[src/rtl/hpu_sll_rr_sched.sv]
// rtl/hpu_sll_rr_sched.sv - credit-gated round-robin scheduler feeding one SLL crossing lane
module hpu_sll_rr_sched #(
    parameter int N_REQ      = 4,
    parameter int DATA_WIDTH = 32,
    parameter int CREDIT_MAX = 8,
    parameter int ID_W       = $clog2(N_REQ),
    parameter int CREDIT_W   = $clog2(CREDIT_MAX + 1)
) (
    input  logic                        clk,
    input  logic                        s_rst,
    input  logic [N_REQ*DATA_WIDTH-1:0] req_data,
    input  logic [N_REQ-1:0]            req_vld,
    input  logic [N_REQ-1:0]            req_last,
    output logic [N_REQ-1:0]            req_rdy,
    output logic [DATA_WIDTH-1:0]       sll_data,
    output logic                        sll_avail,
    output logic                        sll_last,
    output logic [ID_W-1:0]             sll_id,
    input  logic                        credit_ret,
    output logic [CREDIT_W-1:0]         credit_cnt,
    output logic                        credit_err
);

    typedef enum logic {IDLE, BURST} state_t;

    state_t          state, state_nxt;
    logic [ID_W-1:0] ptr, owner;
    logic [ID_W-1:0] winner, cand, grant_id;
    logic            found, grant_vld, can_send, accept, acc_last;

    function automatic logic [ID_W-1:0] next_id(input logic [ID_W-1:0] id);
        return (int'(id) == N_REQ - 1) ? '0 : id + 1'b1;
    endfunction

    // Scan from the highest offset down so the nearest requester at or after ptr wins.
    always_comb begin
        winner = '0;
        found  = 1'b0;
        cand   = '0;
        for (int k = N_REQ - 1; k >= 0; k--) begin
            cand = ID_W'((int'(ptr) + k) % N_REQ);
            if (req_vld[cand]) begin
                winner = cand;
                found  = 1'b1;
            end
        end
    end

    assign grant_id  = (state == BURST) ? owner : winner;
    assign grant_vld = (state == BURST) ? req_vld[owner] : found;
    assign can_send  = (credit_cnt != '0);
    assign accept    = grant_vld & can_send;
    assign acc_last  = req_last[grant_id];

    always_ff @(posedge clk) begin
        if (s_rst) begin
            state <= IDLE;
        end else begin
            state <= state_nxt;
        end
    end

    always_comb begin
        state_nxt = state;
        case (state)
            IDLE:    if (accept && !acc_last) state_nxt = BURST;
            BURST:   if (accept && acc_last)  state_nxt = IDLE;
            default: state_nxt = IDLE;
        endcase
    end

    always_comb begin
        req_rdy = '0;
        if (accept) req_rdy[grant_id] = 1'b1;
    end

    always_ff @(posedge clk) begin
        if (s_rst) begin
            ptr   <= '0;
            owner <= '0;
        end else if (accept) begin
            if (acc_last) begin
                ptr <= next_id(grant_id);
            end else if (state == IDLE) begin
                owner <= grant_id;
            end
        end
    end

    // Lane register: qualifiers drop to zero on idle cycles, payload holds.
    always_ff @(posedge clk) begin
        if (s_rst) begin
            sll_data  <= '0;
            sll_avail <= 1'b0;
            sll_last  <= 1'b0;
            sll_id    <= '0;
        end else begin
            sll_avail <= accept;
            sll_last  <= accept & acc_last;
            sll_id    <= accept ? grant_id : '0;
            if (accept) sll_data <= req_data[grant_id*DATA_WIDTH +: DATA_WIDTH];
        end
    end

    always_ff @(posedge clk) begin
        if (s_rst) begin
            credit_cnt <= CREDIT_W'(CREDIT_MAX);
            credit_err <= 1'b0;
        end else begin
            case ({accept, credit_ret})
                2'b10: credit_cnt <= credit_cnt - CREDIT_W'(1);
                2'b01: begin
                    if (credit_cnt == CREDIT_W'(CREDIT_MAX)) begin
                        credit_err <= 1'b1;
                    end else begin
                        credit_cnt <= credit_cnt + CREDIT_W'(1);
                    end
                end
                default: credit_cnt <= credit_cnt;
            endcase
        end
    end

endmodule

[config.mk]
export PLATFORM = ihp-sg13g2
export DESIGN_NAME = hpu_sll_rr_sched
export DESIGN_NICKNAME = d
export VERILOG_FILES = /design/src/rtl/hpu_sll_rr_sched.sv
export SDC_FILE = /design/constraint.sdc
export NUM_CORES = 1
export LEC_CHECK = 0
export BUFFER_PORTS_ARGS = -buffer_cell sg13g2_buf_2
export CORE_UTILIZATION = 40
export DETAILED_ROUTE_END_ITERATION = 8
export HOLD_SLACK_MARGIN = 0.1
export PLACE_DENSITY = 0.67
export SYNTH_ARGS = -nofsm -noshare
export SYNTH_HDL_FRONTEND = slang
export SYNTH_SLANG_ARGS = --single-unit
[constraint.sdc]
create_clock -name clk -period 3.64 [get_ports clk]
set_clock_uncertainty 0.15 [all_clocks]
set_input_delay 0.364 -clock clk [delete_from_list [all_inputs] [get_ports clk]]
set_output_delay 0.364 -clock clk [all_outputs]
set_load 0.02 [all_outputs]
# Word level (Yosys, flattened, before mapping)
# Cells that the tools add are included.
word_totals:
  reg_bits: 46
  out_inout_bits: 45
  wordCells: 75
  in_bits: 139
op_classes:
  n_mux: 31
  bitwise: 5
  n_reduce_logical: 11
  n_eq_ne: 5
  n_shift: 1
  order_cmp: 7
  n_addsub: 6
op_table:
  columns: ["op", "n"]
  rows:
  - ["$shiftx A128 B8 Y32", 1]
  - ["$lt A2 B3 Y1 const B", 6]
  - ["$mux W1", 14]
  - ["$bmux W1 S2", 6]
  - ["$mux W2", 6]
  - ["$mux W4", 2]
  - ["$pmux W4 S2", 1]
  - ["$reduce_and A2 Y1", 3]
  - ["$add A2 B1 Y2 const B", 2]
  - ["$add A2 B2 Y2 const B", 2]
  - ["$add A4 B1 Y4 const B", 1]
  - ["$eq A2 B1 Y1 const B", 2]
  - ["$eq A4 B4 Y1 const B", 1]
  - ["$reduce_bool A4 Y1", 1]
  - ["$sub A4 B1 Y4 const B", 1]
  - ["$logic_and A1 B1 Y1", 3]
  - ["$not A1 Y1", 3]
  - ["$reduce_and A3 Y1", 1]
  - ["$and A1 B1 Y1", 2]
  - ["$demux W1 S2", 1]
  - ["$eq A2 B2 Y1 const B", 1]
  - ["$ge A2 B1 Y1 const B", 1]
  - ["$ne A2 B2 Y1 const B", 1]
  - ["$pmux W1 S2", 1]
  - ["3 further kinds", 3]

# Depth between registers and ports, before layout
# Gate-level depths: netlist (run 1).
depth:
  ltp_word: 14
  ltp_mapped: 11
  ltp_nobuf: 6

# Worst setup path before layout (run 1)
# OpenSTA, ideal clock, no wires.
synth_path:
  path_type: "input port to output port"
  start: "in req_vld[2]"
  end: "out req_rdy[2]"
  setup_slack_ns: 1.921
  arrival_time_ns: 1.205
  stages: 7
  path_buffers: 3
  required_ns: 3.126
  cell_sequence: "buf_8 -> nor2b_1 -> a221oi_1 -> buf_4 -> or2_1 -> buf_8 -> nor4_1"
synth_via:
  elab_chain_cells: 12
  word_cells_on_any_way: 27
  classes_between: "order compare (2); mux (23); bitwise (1); reduce/logical (1)"
synth_rtl:
  columns: ["element", "line_no", "source"]
  rows:
  - ["start: declaration", "12", "input logic [N_REQ-1:0] req_vld,"]
  - ["$bmux W1 S2", "42", "if (req_vld[cand]) begin"]
  - ["$mux W1 (implied by the code)", "42", null]
  - ["$mux W2 (4 in a row)", "42", null]
  - ["$mux W2", "49", "assign grant_id = (state == BURST) ? owner : winner;"]
  - ["$lt A2 B3 Y1 (implied by the code) / $ge A2 B1 Y1 (equally long branches)", "74", "if (accept) req_rdy[grant_id] = 1'b1;"]
  - ["$logic_and A1 B1 Y1 (implied by the code)", "74", null]
  - ["$mux W1 (implied by the code)", "74", null]
  - ["$demux W1 S2", "74", null]
  - ["$mux W4 *", "74", null]
  - ["end: declaration", "14", "output logic [N_REQ-1:0] req_rdy,"]
# Mark *: on every way between the ends. The rest lies on a longest branch, timed or not. The select of a mux whose other input is x is not followed.

# Final worst setup path (run 1)
layout_path:
  start: "reg state"
  end: "out req_rdy[1]"
layout_via:
  elab_chain_cells: 6
  word_cells_on_any_way: 9
  classes_between: "order compare (2); mux (5); bitwise (1); reduce/logical (1)"
layout_rtl:
  columns: ["element", "line_no", "source"]
  rows:
  - ["start: declaration", "26", "state_t state, state_nxt;"]
  - ["start signal: assignment", "59", "state <= state_nxt;"]
  - ["$mux W2", "49", null]
  - ["$lt A2 B3 Y1 (implied by the code) / $ge A2 B1 Y1 (equally long branches)", "74", null]
  - ["$logic_and A1 B1 Y1 (implied by the code)", "74", null]
  - ["$mux W1 (implied by the code)", "74", null]
  - ["$demux W1 S2", "74", null]
  - ["$mux W4 *", "74", null]
# Mark *: on every way between the ends. The rest lies on a longest branch, timed or not.

==> results of run 1 <==
through the flow:
step | setup WS (ns) | instances | hold WS, ns
after floorplan | 1.92 | 564 | 0.151
after global placement | 1.49 | 754 | 0.129
after detailed placement | 1.42 | 754 | 0.133
after CTS | 1.49 | 765 | 0.148
after global routing | 1.34 | 765 | 0.157
final | 1.48 | 765 | 0.143
routing by layer:
metal | share of wire [%] | up-vias | wire (um) | global-route usage [%]
Metal1 | - | 2235 | - | -
Metal2 | 51 | 1868 | 9290 | 21.8
Metal5 | 0 | - | 0 | 0
Metal4 | 1.9 | 0 | 355 | 0
Metal3 | 47 | 81 | 8660 | 14.7
registers in the layout, indices dropped and copies added, names as in the netlist:
signal      cells
credit_cnt      4
credit_err      1
owner           2
ptr             2
sll_avail       1
sll_data       32
sll_id          2
sll_last        1
state           1
logic make-up (layout without fill, tap and decap cells):
group,Yosys count,count (layout),share of synthesized area (%)
buffers and inverters,122,323,15.6
DFF,46,46,32.8
AOI/OAI and AO/OA,161,161,22.2
other,1,46,0.106
muxes,4,4,1.35
and+or+nand+nor,181,181,27.1
xor gates and xnor gates,4,4,0.845
worst min path at each step:
stage | start | endpoint
finish | credit_err$_SDFFE_PP0P_ | credit_err$_SDFFE_PP0P_
global placement | credit_err$_SDFFE_PP0P_ | credit_err$_SDFFE_PP0P_
global route | s_rst | credit_err$_SDFFE_PP0P_
detailed placement | credit_err$_SDFFE_PP0P_ | credit_err$_SDFFE_PP0P_
CTS | credit_err$_SDFFE_PP0P_ | credit_err$_SDFFE_PP0P_
floorplan | owner[0]$_SDFFE_PP0P_ | owner[0]$_SDFFE_PP0P_
layout by cell type, fill, tap and decap left out, drive strengths merged, types with 6 or more instances in the layout:
cell type,netlist,final
nor2,10,10
tiehi,1,46
o21ai,73,73
nand3,35,35
dfrbpq,46,46
a21o,6,6
a21oi,76,76
inv,74,76
and3,65,65
buf,48,247
nor3,6,6
nand2,40,40
layout make-up:
cell class | instances | share of cell area, %
clock buffers | 9 | 1.50
multi-input cells | 350 | 40.4
repair buffers | 238 | 23.6
inverters | 74 | 4.75
flip-flops and latches | 46 | 25.8
clock inverters | 2 | 0.125
tie cells | 46 | 3.82
worst max-delay path, stage by stage, from the launching register on:
cell             delay, ns
sg13g2_dfrbpq_1       0.31
sg13g2_nor2_1         0.08
sg13g2_a221oi_1       0.35
sg13g2_or2_1          0.21
sg13g2_buf_1          0.17
sg13g2_nand2_1        0.09
sg13g2_nor2_1         0.08
sg13g2_buf_2          0.12
power by group through the flow:
stage,logic (mW),clock network (mW),registers (mW)
finish,1.13,0.209,1.00
floorplan,0.824,0,1.07
global route,1.26,0.236,1.02
detailed placement,1.13,0,1.01
CTS,1.13,0.220,1.01
global placement,1.10,0,1.01
==> impl_results.md, run 1 <==
- Status: finished clean
- Netlist cell types: 38
- H-tree depth: 3
- Crit Reg-Reg Endpoint: sll_data[19]$_SDFFE_PP0P_
- Overall die height: ~170 um
- Critical path destination: req_rdy[1]
- Antenna diode count: 0
- Top fanout value on the critical path: 7
- Min-Delay Path Class: reg2reg
- Post-synthesis area per instance: between 10 and 15 um^2
- Number of sinks handled by clock tree synthesis: 46
- Register clock-pin slew on the reported worst setup and hold paths: around 0.05 ns
- Total grt overflow: 0
- DRT Wirelength: 18.3 mm
- Top flip-flop cell by instance count after synthesis: sg13g2_dfrbpq_1
- Max Slew Vio Count: 0
- Time the final worst path needs with I/O delays and setup: around 2.2 ns
- Standard-cell row count: 34
- Worst Tran Pin Value: around 0.42 ns
- Die Outline Area: 27600 um^2
- TritonCTS clock tree: done
- Via count of the first global-routing pass: approximately 4300
- Total Nets Final: 904
- Kind of critical path: reg2out
- Pwr dens: ~270 nW/um^2
- Summed area of non-filler cells in the final layout: approximately 8700 um^2
- Final setup violation count: 0
- Number of cells traversed by the worst register-to-register path: 10
- Clock network latency to the later pin of the worst-skew pair: ~0.23 ns
- Slew HR: between 80% and 90%
- Combinational Power Share: around half
- Number of DRC markers in iteration 0: ~230
- Switching power summed over all nets: ~0.86 mW
- Setup repair after global routing missed its margin: false
- Area growth from synthesis to final layout: 27.2%
- Count of hold buffers inserted by post-cts repair: 0
- Reg area: around 2300 um^2
- Crit path DAT: 1.64 ns
- Pins over their fanout limit: 0
- Count of antenna-violating nets left after detailed routing: 0
- DR vias: approximately 4200
- Reg-to-Reg Start: ptr[1]$_SDFFE_PP0P_
- Maximum clock frequency: 0.464 GHz
- Synthesized area: between 6000 and 7000 um^2
- Peak supply drop: roughly 0.006 V
- Warning count from the yosys run: 1
- Total number of tap cells: 0
- HPWL after DPL: around 15 mm
- Final GP Congestion: around 0.6
- Largest net degree at the start of global routing: 9
- Flop pwr share: 42.9%
- Number of buffers between clock root and the deepest sink: 2
- Clock power frac: 8.9%
- Final-report hold violation count: 0
- # fillers: ~1100
- Fraction of layout cells with a size suffix above 1: about a quarter
- Post-cts repair resize count: 0
- Hold path depth: 2
- Number of buffers added on ports: roughly 180
- Flops & latches, synth: between 40 and 50
- Cell Area, Placed: roughly 8600 um^2
- Sum Neg Setup Slack: 0 ns
- Largest area contributor in the synthesized netlist: sg13g2_dfrbpq_1
- Number of iterations in the first detailed-routing pass: 4
- Largest cells by area after synthesis: sg13g2_dfrbpq_1, sg13g2_and3_1, sg13g2_a21oi_1
- Cell-internal power: about 1.5 mW
- Share of the clock period used by the worst path after layout: between 50% and 60%
- Avg WL per Cell: 23.9 um
- Fraction of synthesized cell area taken by the top area cell type: between 30 and 40%
- Post-layout power: around 2.3 mW
- Cells after synthesis: 519
- Leakage dissipation: 542 nW
- Starting Density: around 41%
- CTS Root Buffer Type: sg13g2_buf_4
- Vias per cell: around 5.5
- Max capacitance violation total: 0
- Total routing usage reported by global routing: under 10%
- Utilization after layout: ~52%
- Global-route wire length before repair: approximately 28 mm
- Number of buffers created by CTS: 9
- Critical path capture point type: primary output
- Worst-case register-to-register setup slack: around 1.6 ns
- Core Box Area: between 15000 and 20000 um^2
- Most numerous cell types in the synthesized netlist: sg13g2_a21oi_1, sg13g2_inv_1, sg13g2_o21ai_1
- DIE WIDTH: roughly 170 um
- Detailed-route DRC error count: 0
- Multi-input gate area in the final layout: about 3500 um^2
- Post-synthesis sequential area ratio: roughly 33%
- Startpoint type of the worst setup path: register
- Boundary pin count: about 180
- Critical Path Source: state$_SDFF_PP0_
- Net Sw Frac: between 30% and 40%
- WP data required: between 3 and 4 ns
- Number of antenna violations at the first check in global routing: 0
- Setup Buffers After CTS: 0
Note: power is estimated with default switching activity, not from simulation.
==> run 2: changes to the inputs <==
Settings changed: ABC_AREA from default to 1.
Clock period 3.64 ns to 2.1 ns, I/O delays scaled along.
==> impl_results.md, run 2 <==
- Status: finished clean
- Cell-by-cell listing of the critical path: buf_8 -> inv_8 -> nand2_2 -> nand2_2 -> nand2_1 -> nand2_1 -> nand2_2 -> nand2_2 -> nand2_2 -> a21oi_2 -> nand2_2 -> buf_2 -> nor2_1 -> buf_2
- Critical path capture point type: primary output
- Switching power summed over all nets: 2.11 mW (+150%)
- Reg-to-Reg Start: ptr[0]$_SDFFE_PP0P_
- Antenna diode count: 0 (unchanged)
- Worst-path cell with the longest stage delay: sg13g2_dfrbpq_2
- Number of buffers added on ports: 183 (unchanged)
- Number of antenna violations at the first check in global routing: 0 (unchanged)
- Total Nets Final: 865 (-4.3%)
- Standard-cell row count: 33 (-2.9%)
- DR vias: 3725 (-11%)
- Number of buffers between clock root and the deepest sink: 2 (unchanged)
- Die Outline Area: 26700 um^2 (-3.2%)
- Worst setup slack after placement: 0.136 ns (-1.28 ns)
- Setup repair after global routing missed its margin: true
- Post-synthesis area per instance: 15.1 um^2 (+14%)
- DRT Wirelength: 18.1 mm (-1.3%)
- Number of cells on the critical path: 14 (+7)
- Fraction of layout cells with a size suffix above 1: 45.9% (+19 points)
- Post-synthesis sequential area ratio: 34.2% (+1.4 points)
- Most flop-heavy register: sll_data
- Share of the clock period used by the worst path after layout: a little over nine tenths
- Final setup violation count: 0 (unchanged)
- Post-route non-filler standard cell count: 726 (-5.1%)
- Cells after synthesis: 437 (-16%)
- Top flip-flop cell by instance count after synthesis: sg13g2_dfrbpq_1
- Final-report hold violation count: 0 (unchanged)
- Flops & latches, synth: 46 (unchanged)
- TritonCTS clock tree: done
- HPWL after DPL: 14.7 mm (-4.4%)
- DIE WIDTH: 163 um (-1.6%)
- Routed wire length on Metal3: 8.05 mm (-7.0%)
- Register clock-pin slew on the reported worst setup and hold paths: 0.05 ns (about the same)
- Peak supply drop: 0.00475 V (-21%)
- Max Slew Vio Count: 0 (unchanged)
- WP data required: 1.74 ns (-1.39 ns)
- Flop pwr share: 34.2% (-8.7 points)
- Most repeated library cell on the critical path: sg13g2_nand2_2
- DR top layer: Metal4
- Netlist cell types: 28 (-26%)
- Worst-case register-to-register setup slack: 0.15 ns (-1.45 ns)
- Min-Delay Path Class: in2reg
- Fraction of synthesized cell area taken by the top area cell type: 34.2% (+1.4 points)
- Net Sw Frac: 40.8% (+4.2 points)
- Final GP Congestion: 0.611 (+1.6%)
- Kind of critical path: reg2out
- Placed insts: 681 (-9.7%)
- Synthesized area: 6590 um^2 (-4.1%)
- Kind of cell adding the most delay to the critical path: simple AND/OR/NAND/NOR gates
- Worst path buffer plus inverter count: 4 (+2)
- Max capacitance violation total: 0 (unchanged)
- Number of iterations in the first detailed-routing pass: 4 (unchanged)
- Boundary pin count: 184 (unchanged)
- Crit path DAT: 1.65 ns (about the same)
- Pwr dens: 566 nW/um^2 (+110%)
- Largest net degree at the start of global routing: 9 (unchanged)
- Post-route worst setup slack: 0.0883 ns (-1.40 ns)
- Via count of the first global-routing pass: 4036 (-6.8%)
- Metal2 wire length: 9.56 mm (+2.9%)
- Starting Density: 41.4% (+0.43 points)
- Total grt overflow: 0 (unchanged)
- Worst Hold Endpoint: sll_data[27]$_SDFFE_PP0P_
- Largest cells by area after synthesis: sg13g2_dfrbpq_1, sg13g2_nor2b_1, sg13g2_nor4_2
- Startpoint of the most critical hold path: req_data[27]
- Hold path depth: 4 (+2)
- CTS Root Buffer Type: sg13g2_buf_4
- Max FFs per register: 32 (unchanged)
- Count of antenna-violating nets left after detailed routing: 0 (unchanged)
- Number of sinks handled by clock tree synthesis: 46 (unchanged)
- Library cell with the highest instance count after synthesis: sg13g2_nor2b_1
- Largest area contributor in the synthesized netlist: sg13g2_dfrbpq_1
- Worst Tran Pin Value: 0.237 ns (-0.186 ns)
- Startpoint type of the worst setup path: register
- Maximum clock frequency: ~0.5 GHz
- Delay contributed by the slowest stage of the critical path: 0.22 ns (-0.13 ns)
- Pins over their fanout limit: 0 (unchanged)
- Detailed-route DRC error count: 0 (unchanged)
- Highest-count cells in the layout ignoring fill and taps: sg13g2_buf_2, sg13g2_nor2b_1, sg13g2_tiehi, sg13g2_dfrbpq_1, sg13g2_o21ai_1
- Most numerous cell types in the synthesized netlist: sg13g2_nor2b_1, sg13g2_dfrbpq_1, sg13g2_o21ai_1
- Leakage dissipation: 487 nW (-10%)
- Most common cell after layout, fill and taps aside: sg13g2_buf_2
- Warning count from the yosys run: 1 (unchanged)
- Avg WL per Cell: 24.9 um (+4.0%)
- Clock network latency to the later pin of the worst-skew pair: 0.23 ns (about the same)
- Number of DRC markers in iteration 0: 204 (-9.3%)
- Total number of tap cells: 0 (unchanged)
- Slew HR: 90.6% (+7.4 points)
- Time the final worst path needs with I/O delays and setup: around 2 ns
- H-tree depth: 3 (unchanged)
- Area growth from synthesis to final layout: 39.0%
- Overall die height: 163 um (-1.6%)
- Number of buffers created by CTS: 9 (unchanged)
- Global-route wire length before repair: 26.9 mm (-5.3%)
- Total routing usage reported by global routing: 9.07% (+0.14 points)
- Clock power frac: 7.0% (-1.9 points)
- Crit Reg-Reg Endpoint: sll_data[19]$_SDFFE_PP0P_
- Combinational Power Share: 58.8% (+11 points)
- Registers with the most flip-flops: sll_data (32), credit_cnt (4)
- Vias per cell: 5.13 (-6.2%)
- Number of cells traversed by the worst register-to-register path: 17 (+7)
- Top fanout value on the critical path: 7 (unchanged)
- Cell-internal power: 3.07 mW (+110%)
- Core Box Area: 15900 um^2 (-5.1%)
- Detail Route Metal4 WL: 457 um (+29%)
==> run 2: cell types whose count changed in the layout (fill, tap and decap cells not counted), sizes merged, moves of 4 or more <==
cell	before	now
nor2b	4	110
and3	65	0
inv	76	28
o21ai	73	36
dlygate4sd3	0	25
a21oi	76	52
nand3	35	15
nor4	4	24
nand2	40	56
nor2	10	23
a21o	6	0
a221oi	4	8
==> run 2: how the worst max path moves through the flow <==
stage                   startpoint                         to  slack (ns)
3_5_place_dp   ptr[0]$_SDFFE_PP0P_  sll_data[18]$_SDFFE_PP0P_        0.14
4_1_cts        ptr[0]$_SDFFE_PP0P_                 req_rdy[0]        0.02
6_report       ptr[0]$_SDFFE_PP0P_                 req_rdy[0]        0.09
3_3_place_gp   ptr[0]$_SDFFE_PP0P_  sll_data[19]$_SDFFE_PP0P_        0.20
2_1_floorplan  ptr[0]$_SDFFE_PP0P_                 req_rdy[0]        0.50
5_1_grt        ptr[0]$_SDFFE_PP0P_                 req_rdy[0]       -0.06
==> run 2: cells by family (layout without fill, tap and decap cells) <==
kind of cell              Yosys count  count (layout)  share of synthesized area [%]
other                               1              46                          0.110
xor gates and xnor gates            6               6                           1.32
DFF                                46              46                           34.2
buffers and inverters              53             297                           9.53
and+or+nand+nor                   235             235                           38.1
AOI/OAI and AO/OA                  96              96                           16.8
==> run 2: power by group through the flow <==
stage / Sequential, mW / Combinational, mW / Clock (mW)
2_1_floorplan: 1.91 / 2.11 / 0
3_3_place_gp: 1.79 / 2.91 / 0
3_5_place_dp: 1.79 / 2.96 / 0
4_1_cts: 1.78 / 2.99 / 0.375
5_1_grt: 1.80 / 3.36 / 0.413
6_report: 1.78 / 3.05 / 0.363
==> run 2: metal layers <==
layer | track usage, % | up-vias
Metal5 | 0 | -
Metal1 | - | 2026
Metal3 | 14.8 | 61
Metal2 | 22.1 | 1638
Metal4 | 0.120 | 0
==> run 2: stage by stage <==
stage	TNS (ns)	hold WS [ns]	total power, mW	area, um^2	utilization, %
6_report	0	0.126	5.18	9160	57.5
5_1_grt	-0.0582	0.105	5.57	9160	57.5
4_1_cts	0	0.114	5.15	9060	56.9
3_5_place_dp	0	0.135	4.75	8510	53.5
3_3_place_gp	0	0.131	4.70	8510	53.5
2_1_floorplan	0	0.113	4.01	6910	-
==> run 2: cell type report <==
type	instances	area [um^2]
multi-input combinational	337	3700
clock inverter	2	10.9
tie	46	334
timing repair buffer	260	2560
fill	905	6770
sequential	46	2260
clock buffer	9	131
inverter	26	163
==> run 2: timing repair <==
item,4_1_cts,5_1_grt
setup buffers,0,9
gates resized for setup,1,3
pin swaps,0,3
cloned,0,0
hold buffers,25,0
endpoints found under the setup margin,4,4
endpoints found under the hold margin,13,0
==> run 2: worst register-to-register path: stages (launching register included) <==
cell and delay, ns:
sg13g2_dfrbpq_2 0.22, sg13g2_buf_8 0.09, sg13g2_inv_8 0.03, sg13g2_nand2_2 0.05
sg13g2_nand2_2 0.06, sg13g2_nand2_1 0.07, sg13g2_nand2_1 0.07, sg13g2_nand2_2 0.08
sg13g2_nand2_2 0.04, sg13g2_nand2_2 0.06, sg13g2_nand2_2 0.04, sg13g2_nand2_2 0.11
sg13g2_nand2_2 0.08, sg13g2_buf_2 0.14, sg13g2_buf_1 0.20, sg13g2_nor2b_1 0.08
sg13g2_nor4_2 0.18, sg13g2_a21oi_2 0.08
==> run 3: changes to the inputs <==
Settings changed: BUFFER_PORTS_ARGS -buffer_cell sg13g2_buf_2 to -buffer_cell sg13g2_buf_4, CORE_UTILIZATION 40 to 35, PLACE_DENSITY 0.67 to 0.6.
==> impl_results.md, run 3 (synthesis gave the netlist of run 2 again) <==
- Status: finished clean
- Detail Route Metal4 WL: 261 um (-43%)
- Number of DRC markers in iteration 0: 166 (-19%)
- Slew HR: 90.1% (-0.50 points)
- Number of buffers added on ports: 183 (unchanged)
- CTS Root Buffer Type: sg13g2_buf_4
- Max FFs per register: 32 (unchanged)
- Area growth from synthesis to final layout: 54.7%
- Overall die height: 172 um (+5.4%)
- Largest net degree at the start of global routing: 9 (unchanged)
- Vias per cell: 5.05 (-1.6%)
- Crit path DAT: 1.59 ns (-0.06 ns)
- Number of buffers created by CTS: 9 (unchanged)
- Post-layout power: 5.37 mW (+3.6%)
- Detailed-route DRC error count: 0 (unchanged)
- Pins over their fanout limit: 0 (unchanged)
- Standard-cell row count: 35 (+6.1%)
- Register clock-pin slew on the reported worst setup and hold paths: 0.05 ns (about the same)
- Routed wire length on Metal3: 9.00 mm (+12%)
- Final GP Congestion: 0.611 (about the same)
- WP data required: 1.74 ns (about the same)
- Share of the clock period used by the worst path after layout: 93.0% (-2.8 points)
- Placed insts: 681 (unchanged)
- Metal2 wire length: 9.94 mm (+4.1%)
- H-tree depth: 3 (unchanged)
- Most common cell after layout, fill and taps aside: sg13g2_buf_4
- Kind of critical path: reg2out
- DRT Wirelength: 19.2 mm (+6.5%)
- Number of buffers between clock root and the deepest sink: 2 (unchanged)
- Pwr dens: 527 nW/um^2 (-7.0%)
- Critical path capture point type: primary output
- Total number of tap cells: 0 (unchanged)
- Global-route wire length before repair: 28.5 mm (+5.8%)
- Number of sinks handled by clock tree synthesis: 46 (unchanged)
- Total grt overflow: 0 (unchanged)
- Clock network latency to the later pin of the worst-skew pair: 0.24 ns (about the same)
- Number of iterations in the first detailed-routing pass: 5 (+1)
- Final setup violation count: 0 (unchanged)
- Min-Delay Path Class: in2reg
- TritonCTS clock tree: done
- Total routing usage reported by global routing: 8.70% (-0.37 points)
- Final-report hold violation count: 0 (unchanged)
- Post-route non-filler standard cell count: 734 (+1.1%)
- Startpoint type of the worst setup path: register
- Highest-count cells in the layout ignoring fill and taps: sg13g2_buf_4, sg13g2_nor2b_1, sg13g2_buf_1, sg13g2_tiehi, sg13g2_dfrbpq_1
- Maximum clock frequency: 0.512 GHz (+3.0%)
- Max capacitance violation total: 0 (unchanged)
- HPWL after DPL: 16.0 mm (+8.4%)
- Fraction of layout cells with a size suffix above 1: 44.4% (-1.5 points)
- Worst hold-check slack: 0.118 ns (-0.00861 ns)
- Count of antenna-violating nets left after detailed routing: 0 (unchanged)
- Peak supply drop: 0.00954 V (+100%)
- Number of antenna violations at the first check in global routing: 0 (unchanged)
- DR vias: 3705 (-0.54%)
- DIE WIDTH: 172 um (+5.4%)
- Boundary pin count: 184 (unchanged)
- Core Box Area: 18100 um^2 (+14%)
- Starting Density: 36.4% (-5.0 points)
- Time the final worst path needs with I/O delays and setup: 1.95 ns (-0.0584 ns)
- Antenna diode count: 0 (unchanged)
- Leakage dissipation: 576 nW (+18%)
- Die Outline Area: 29700 um^2 (+11%)
- Max Slew Vio Count: 0 (unchanged)
- Registers with the most flip-flops: sll_data (32), credit_cnt (4)
- Avg WL per Cell: 26.2 um (+5.4%)
- Most flop-heavy register: sll_data
- Top fanout value on the critical path: 7 (unchanged)
- Utilization after layout: 56.3% (-1.2 points)
- Total Nets Final: 873 (+0.92%)
- Worst Tran Pin Value: 0.249 ns (+0.0126 ns)
- Via count of the first global-routing pass: 3994 (-1.0%)
- Sum Neg Setup Slack: 0 ns (unchanged)
## run 3: per-layer routing
metal / GRT usage [%] / share of wire, %
Metal2: 20.4 / 52
Metal3: 14.9 / 47
Metal4: 0 / 1.4
Metal5: 0 / 0.23
## run 3: final timing paths
path	start	end	slack [ns]	depth (start not counted)
setup / recovery	ptr[0]$_SDFFE_PP0P_	req_rdy[0]	0.15	13
setup reg to reg	ptr[0]$_SDFFE_PP0P_	sll_data[15]$_SDFFE_PP0P_	0.20	16
hold / removal	req_data[4]	sll_data[4]$_SDFFE_PP0P_	0.12	4
hold reg to reg	credit_err$_SDFFE_PP0P_	credit_err$_SDFFE_PP0P_	0.16	2
## run 3: worst max-delay path: stages (launching register included)
cell and delay (ns):
sg13g2_dfrbpq_2 0.23, sg13g2_buf_1 0.10, sg13g2_nand2_1 0.07, sg13g2_nand2_2 0.06, sg13g2_nand2_1 0.07, sg13g2_nand2_1 0.07, sg13g2_nand2_2 0.07, sg13g2_nand2_2 0.04
sg13g2_nand2_2 0.06, sg13g2_a21oi_2 0.15, sg13g2_nand2_2 0.12, sg13g2_buf_4 0.14, sg13g2_nor2_1 0.07, sg13g2_buf_4 0.12
## run 3: stage by stage
step           setup slack, ns  area [um^2]
2_1_floorplan            0.504         6910
3_3_place_gp             0.208         9480
3_5_place_dp             0.135         9480
4_1_cts                 0.0267        10000
5_1_grt               -0.00445        10200
6_report                 0.147        10200
## run 3: power breakdown
part,total (mW),internal [mW],switching [mW]
Combinational,3.21,1.43,1.79
Sequential,1.79,1.64,0.147
Clock,0.366,0.161,0.205
Total,5.37,3.23,2.14
## run 3: final cells by class
class	count	area (um^2)
Tie cell	46	334
Clock inverter	2	10.9
Fill cell	1047	7910
Multi-Input combinational cell	337	3700
Sequential cell	46	2260
Clock buffer	9	131
Timing Repair Buffer	268	3600
Inverter	26	163
## run 3: timing repair
| item | in CTS | in global routing |
|---|---|---|
| hold buffers | 25 | 1 |
| resized for setup | 1 | 0 |
| endpoints found under the setup margin | 4 | 4 |
| setup buffers | 0 | 16 |
| pin swaps | 0 | 2 |
| endpoints found under the hold margin | 11 | 1 |
| cloned | 0 | 0 |
